$ cat config.mk
export PLATFORM = asap7
export DESIGN_NAME = adder_sum_accumulator_flat
export DESIGN_NICKNAME = d
export VERILOG_FILES = /design/src/rtl/adder_sum_accumulator_if.sv /design/src/rtl/adder_sum_accumulator.sv /design/src/flat_wrapper.sv
export SDC_FILE = /design/constraint.sdc
export NUM_CORES = 1
export LEC_CHECK = 0
export BUFFER_PORTS_ARGS = -buffer_cell BUFx2_ASAP7_75t_R
export CORE_MARGIN = 1
export CORE_UTILIZATION = 40
export CORNER = BC
export CTS_CLUSTER_SIZE = 24
export DETAILED_ROUTE_END_ITERATION = 8
export PLACE_DENSITY = 0.69
export SYNTH_ARGS = -nofsm -noshare
export SYNTH_HDL_FRONTEND = slang
export SYNTH_SLANG_ARGS = --single-unit
$ cat constraint.sdc
# times in ps, capacitances in fF
create_clock -name clk -period 260 [get_ports clk]
set_clock_uncertainty 15 [all_clocks]
set_input_delay 26 -clock clk [delete_from_list [all_inputs] [get_ports clk]]
set_output_delay 26 -clock clk [all_outputs]
set_load 2 [all_outputs]
$ cat src/rtl/adder_sum_accumulator_if.sv
// adder_sum_accumulator_if: sample-in / block-out handshake bundle for adder_sum_accumulator
interface adder_sum_accumulator_if #(parameter int ACC_WIDTH = 12);
  logic                 in_valid;
  logic [3:0]           in_sum;
  logic                 in_c;
  logic                 in_flush;
  logic                 in_ready;
  logic                 out_valid;
  logic                 out_ready;
  logic [ACC_WIDTH-1:0] out_acc;
  logic [7:0]           out_count;
  logic                 out_ovf;
  modport master (
    output in_valid, in_sum, in_c, in_flush, out_ready,
    input  in_ready, out_valid, out_acc, out_count, out_ovf
  );
  modport slave (
    input  in_valid, in_sum, in_c, in_flush, out_ready,
    output in_ready, out_valid, out_acc, out_count, out_ovf
  );
endinterface

$ cat src/rtl/adder_sum_accumulator.sv
// adder_sum_accumulator: sums blocks of 5-bit adder results; ADDER_ACC_SATURATE_EN clamps instead of wrapping
module adder_sum_accumulator #(
  parameter int ACC_WIDTH = 12,
  parameter int BLOCK_LEN = 8
) (
  input logic clk,
  input logic rst,
  adder_sum_accumulator_if.slave bus
);
  typedef enum logic {ACCUM, HOLD} state_e;
  state_e               state_q;
  logic [ACC_WIDTH-1:0] acc_q, acc_d;
  logic [ACC_WIDTH:0]   sum;
  logic [7:0]           count_q, count_d;
  logic                 ovf_q, ovf_d, accept, carry, close;
  assign accept = bus.in_valid & bus.in_ready;
  // next running total; a flush counts the same-cycle sample before closing the block
  always_comb begin
    sum     = {1'b0, acc_q} + {{(ACC_WIDTH-4){1'b0}}, bus.in_c, bus.in_sum};
    carry   = sum[ACC_WIDTH];
`ifdef ADDER_ACC_SATURATE_EN
    acc_d   = accept ? (carry ? '1 : sum[ACC_WIDTH-1:0]) : acc_q;
`else
    acc_d   = accept ? sum[ACC_WIDTH-1:0] : acc_q;
`endif
    count_d = count_q + {7'd0, accept};
    ovf_d   = ovf_q | (accept & carry);
    close   = (accept & (count_d == 8'(BLOCK_LEN))) | (bus.in_flush & (count_d != 8'd0));
  end
  // block FSM: accumulate until full or flushed, then hold the result until the sink takes it
  always_ff @(posedge clk) begin
    if (!rst) begin
      state_q <= ACCUM;
      acc_q   <= '0;
      count_q <= '0;
      ovf_q   <= 1'b0;
    end else if (state_q == HOLD) begin
      if (bus.out_ready) begin
        state_q <= ACCUM;
        acc_q   <= '0;
        count_q <= '0;
        ovf_q   <= 1'b0;
      end
    end else begin
      acc_q   <= acc_d;
      count_q <= count_d;
      ovf_q   <= ovf_d;
      if (close) state_q <= HOLD;
    end
  end
  assign bus.in_ready  = rst & (state_q == ACCUM);
  assign bus.out_valid = state_q == HOLD;
  assign bus.out_acc   = acc_q;
  assign bus.out_count = count_q;
  assign bus.out_ovf   = ovf_q;
endmodule

$ cat src/flat_wrapper.sv
// flat-port wrapper written by rule: the top's interface ports become plain ports
module adder_sum_accumulator_flat 
#(
  parameter int ACC_WIDTH = 12,
  parameter int BLOCK_LEN = 8
)
  (clk, rst, bus_in_valid, bus_in_sum, bus_in_c, bus_in_flush, bus_out_ready, bus_in_ready, bus_out_valid, bus_out_acc, bus_out_count, bus_out_ovf);
  adder_sum_accumulator_if #(.ACC_WIDTH(ACC_WIDTH)) bus_i ();
  input logic clk;
  input logic rst;
  input wire logic [$bits(bus_i.in_valid)-1:0] bus_in_valid;
  input wire logic [$bits(bus_i.in_sum)-1:0] bus_in_sum;
  input wire logic [$bits(bus_i.in_c)-1:0] bus_in_c;
  input wire logic [$bits(bus_i.in_flush)-1:0] bus_in_flush;
  input wire logic [$bits(bus_i.out_ready)-1:0] bus_out_ready;
  output wire logic [$bits(bus_i.in_ready)-1:0] bus_in_ready;
  output wire logic [$bits(bus_i.out_valid)-1:0] bus_out_valid;
  output wire logic [$bits(bus_i.out_acc)-1:0] bus_out_acc;
  output wire logic [$bits(bus_i.out_count)-1:0] bus_out_count;
  output wire logic [$bits(bus_i.out_ovf)-1:0] bus_out_ovf;
  assign bus_i.in_valid = bus_in_valid;
  assign bus_i.in_sum = bus_in_sum;
  assign bus_i.in_c = bus_in_c;
  assign bus_i.in_flush = bus_in_flush;
  assign bus_i.out_ready = bus_out_ready;
  assign bus_in_ready = bus_i.in_ready;
  assign bus_out_valid = bus_i.out_valid;
  assign bus_out_acc = bus_i.out_acc;
  assign bus_out_count = bus_i.out_count;
  assign bus_out_ovf = bus_i.out_ovf;
  adder_sum_accumulator #(.ACC_WIDTH(ACC_WIDTH), .BLOCK_LEN(BLOCK_LEN)) u_core (.clk(clk), .rst(rst), .bus(bus_i));
endmodule
* After elaboration in Yosys (flattened, before gate mapping)
Cells that the tools add are included.
Cells by class: add/subtract/negate cells 2, equality and inequality tests 2, mux-type cells 10, bitwise logic cells 8, reduce and logical (&&, ||, !) cells 3
Operator list (number):
- $mux 12 | 3
- $mux 8 | 2
- $add 12x5->13 | 1
- $add 8x1->8 | 1
- $eq 8x4->1 const B | 1
- $reduce_bool 8->1 | 1
- $and 1x1->1 | 5
- $mux 1 | 5
- $ne 2x2->1 const B | 1
- $or 1x1->1 | 2
- $reduce_and 2->1 | 1
- $reduce_bool 2->1 | 1
- $not 1->1 | 1
Storage, ports and cells: flip-flop bits (word level) 22, input port bits 10, output and inout port bits 23, logic and storage cells 29

* Longest topological paths before layout
word-level depth 9, mapped depth 8, mapped depth without buffers 8

* Worst setup path before layout
OpenSTA, ideal clock, no wires.
path type register to register, start point reg u_core.acc_q[1] (netlist: u_core.bus.out_acc[1]), end point reg u_core.acc_q[4] (netlist: u_core.bus.out_acc[4]), setup time 15.0 ps, arrival 202.3 ps, required time 230.0 ps, setup slack 27.7 ps, stages on the path, launching flop included 9, path buffers 0, clock period less this slack 232.3 ps, path through DFFHQNx1 -> INVx3 -> AO222x2 -> OA211x2 -> INVx1 -> FAx1 -> XOR2x2 -> AO32x1 -> AND2x2
Between the ends: word-level cells in the longest chain between the ends 3
Ends and longest elaborated chain:
- start, declared | line adder_sum_accumulator.sv:12 | logic [ACC_WIDTH-1:0] acc_q, acc_d;
- start signal, assigned | line adder_sum_accumulator.sv:34 | acc_q <= '0;
- start signal, assigned | line adder_sum_accumulator.sv:40 | acc_q <= '0;
- start signal, assigned | line adder_sum_accumulator.sv:45 | acc_q <= acc_d;
- $add 12x5->13 | line adder_sum_accumulator.sv:19 | sum = {1'b0, acc_q} + {{(ACC_WIDTH-4){1'b0}}, bus.in_c, bus.in_sum};
- $mux 12 | line adder_sum_accumulator.sv:24 | acc_d = accept ? sum[ACC_WIDTH-1:0] : acc_q;
- $mux 12 | line adder_sum_accumulator.sv:37 | end else if (state_q == HOLD) begin
No other way between the ends. The select of a mux whose other input is x is not followed. A chain may end at the register's enable or synchronous reset.

* Final worst setup path
Ends and elaborated chain as after synthesis.

==> flow_summary.yaml <==
status:
  status: "finished, final reports clean"
cts:
  ctsHoldBuffers: 2
  cts_setup_buffers: 0
  max-clock-path-buffers: 2
  cts-root-buf: "BUFx2"
  cts_made_buffers: 3
  post_cts_resized: 0
  path_clk_slew_ps: 29
  cts.sinks: 22
  insertion_delay_ps: 36
  cts_tree: "done"
  cts-htree-levels: 1
routing:
  vias: 1529
  viasPerCell: 5.93
  drt-pass1-iter-count: 3
  first_iter_violations: 34
  drtAntennaViolNets: 0
  routed_wl_um: 380
  wl_per_cell_um: 1.47
  drc_errors: 0
grt:
  grt_max_degree: 17
  grt_usage_pct: 5.62
  grt_pass1_vias: 1423
  grt_use_m4_pct: 2.54
  overflow: 0
  grt_pass1_wl_um: 624
  top_usage_layer: "M2"
  use_m3_pct: 10.9
  grt_util_m2_pct: 12.4
timing:
  final_hold_viol_count: 0
  clock.fmax_mhz: 4310
  finalSetupTns_ps: 0
  slew_headroom_pct: 81.5
  fin_crit_sh_pct: 89.2
  min_period_ps: 232
  tightest_slew_ps: 59.0
  rsz0062_at_grt: "false"
  final_max_slew_viol_count: 0
  worst_slack_ps: 28.1
  setup_viol: 0
setup_path:
  worstPathCellList: "INVx3, AO222x2, OA211x2, INVx1, FAx1, XOR2x2, AO32x1, AND2x2"
  worst_ep_arrival_time_ps: 246
  critPathSlowestCell: "DFFHQNx1"
  crit_path_start_kind: "flop"
  path_max_fanout: 4
  crit_required_ps: 274
  critPathCaptureType: "flop"
  timing_worst_setup_path_type: "flop to flop"
  cpPeakStageDelay_ps: 56
yosys:
  yosys-top-cells-area: "DFFHQNx1 32%, NAND2x1 6.0%, INVx1 5.6%"
  ys_warn_count: 1
  syn_area_per_cell_um2: 0.117
  synth.net_count: 186
  synth_top_area_cell: "DFFHQNx1"
  synth_commonest_cells: "26 x INVx1, 22 x DFFHQNx1, 14 x NAND2x1, 12 x AND2x2"
  postSynthCellCount: 174
  synth_cell_types: 35
  yosys_most_used_dff: "DFFHQNx1"
  postSynth.asyncResetShare_pct: 0
  synth_seq_area_share_pct: 31.6
  synth_most_common_cell: "INVx1"
  syn_area_um2: 20.3
  ys_ff_latch: 22
  synth_top_area_share_pct: 31.6
final_layout:
  fin_util_pct: 48.6
  drive_gt1_share_pct: 42.2
  antenna_cells: 0
  syn2layout_area_growth_pct: 18.7
  nFillCells: 269
  fin_nets: 219
  design_area_um2: 24.1
  instances_no_fill: 258
power:
  irDropWorstVdd_mv: 3.34
  p_leak_nw: 15.7
  p_per_area_nw_per_um2: 13400
floorplanning:
  start_util_pct: 40.9
  rows: 26
  die-width_um: 9.13
  io_pins: 33
  core-area_um2: 49.7
  die_h_um: 9.13
  fp.dieArea_um2: 83.3
placed_design:
  dp_hpwl_um: 293
  numPlacedInstances: 252
  io_buffers: 32
  gp_congestion: 0.516
  placed_area_um2: 23.6
  dp_slack_ps: 26.0
worst_hold_path:
  holdCritPathClass: "primary input to flop"
flow_run:
  drv_cap: 0
## per-stage QoR
stage               total power [mW]  hold slack [ps]
floorplan                      0.241             22.3
global placement               0.262             28.0
detailed placement             0.262             28.0
CTS                            0.326             2.57
global route                   0.333             4.24
finish                         0.324             3.53
## cell usage in the layout, fill, tap and decap left out, drive strengths merged, types with 4 or more instances in the layout
master / synthesis / layout
AND2: 12 / 12
AND3: 16 / 16
AO21: 11 / 11
OR4: 6 / 6
XNOR2: 4 / 4
NOR2: 5 / 5
AO32: 5 / 5
NAND2: 14 / 14
DFFHQN: 22 / 22
INV: 31 / 31
OA21: 10 / 10
BUF: 7 / 39
OR3: 8 / 8
## report_power, final
part | internal [mW] | switching [mW]
Sequential | 0.142 | 0.0125
Combinational | 0.0526 | 0.0497
Clock | 0.0250 | 0.0421
Total | 0.220 | 0.104
## per-layer routing
metal | vias to the layer above | routed length, um
M1 | 645 | -
M2 | 789 | 159
M3 | 76 | 177
M4 | 19 | 29
M5 | 0 | 13
M6 | 0 | 0
M7 | - | 0
## critical path, delay by kind of cell (launching register included)
kind,cells,cell delay [ps]
compound gates,3,77
flops,1,56
xor+xnor,1,27
buf+inv,2,20
fa+ha+maj,1,15
simple gates,1,14
## registers in the layout, summed over array words and instances (netlist names)
name / count
u_core.bus.out_ovf: 1
u_core.bus.out_count: 8
u_core.bus.out_acc: 12
u_core.bus.out_valid: 1
## logic make-up (layout without fill, tap and decap cells)
logic type      Yosys count  after routing  synth area share [%]
compound gates           36             36                  19.1
simple gates             69             69                  31.6
xor+xnor                  6              6                  4.74
fa+ha+maj                 3              3                  2.66
flops                    22             22                  31.6
buf+inv                  38             70                  10.3
## path summary, 6_finish.rpt
kind / from / to / slack, ps / cells after the start
max reg2reg: u_core.bus.out_acc[1] / u_core.bus.out_acc[4] / 28 / 8
min reg2reg: u_core.bus.out_ovf / u_core.bus.out_ovf / 29 / 2
max: u_core.bus.out_acc[1] / u_core.bus.out_acc[4] / 28 / 8
min: rst / u_core.bus.out_count[5] / 4 / 2
## cell type report
| type | count | area (um2) | area share (%) |
|---|---|---|---|
| sequential | 22 | 6.42 | 26.6 |
| multi-input combinational | 114 | 11.8 | 48.9 |
| timing repair buffer | 35 | 2.57 | 10.6 |
| tap | 52 | 1.52 | 6.29 |
| clock buffer | 4 | 0.335 | 1.39 |
| inverter | 31 | 1.49 | 6.17 |
Note: power is estimated with default switching activity, not from simulation.
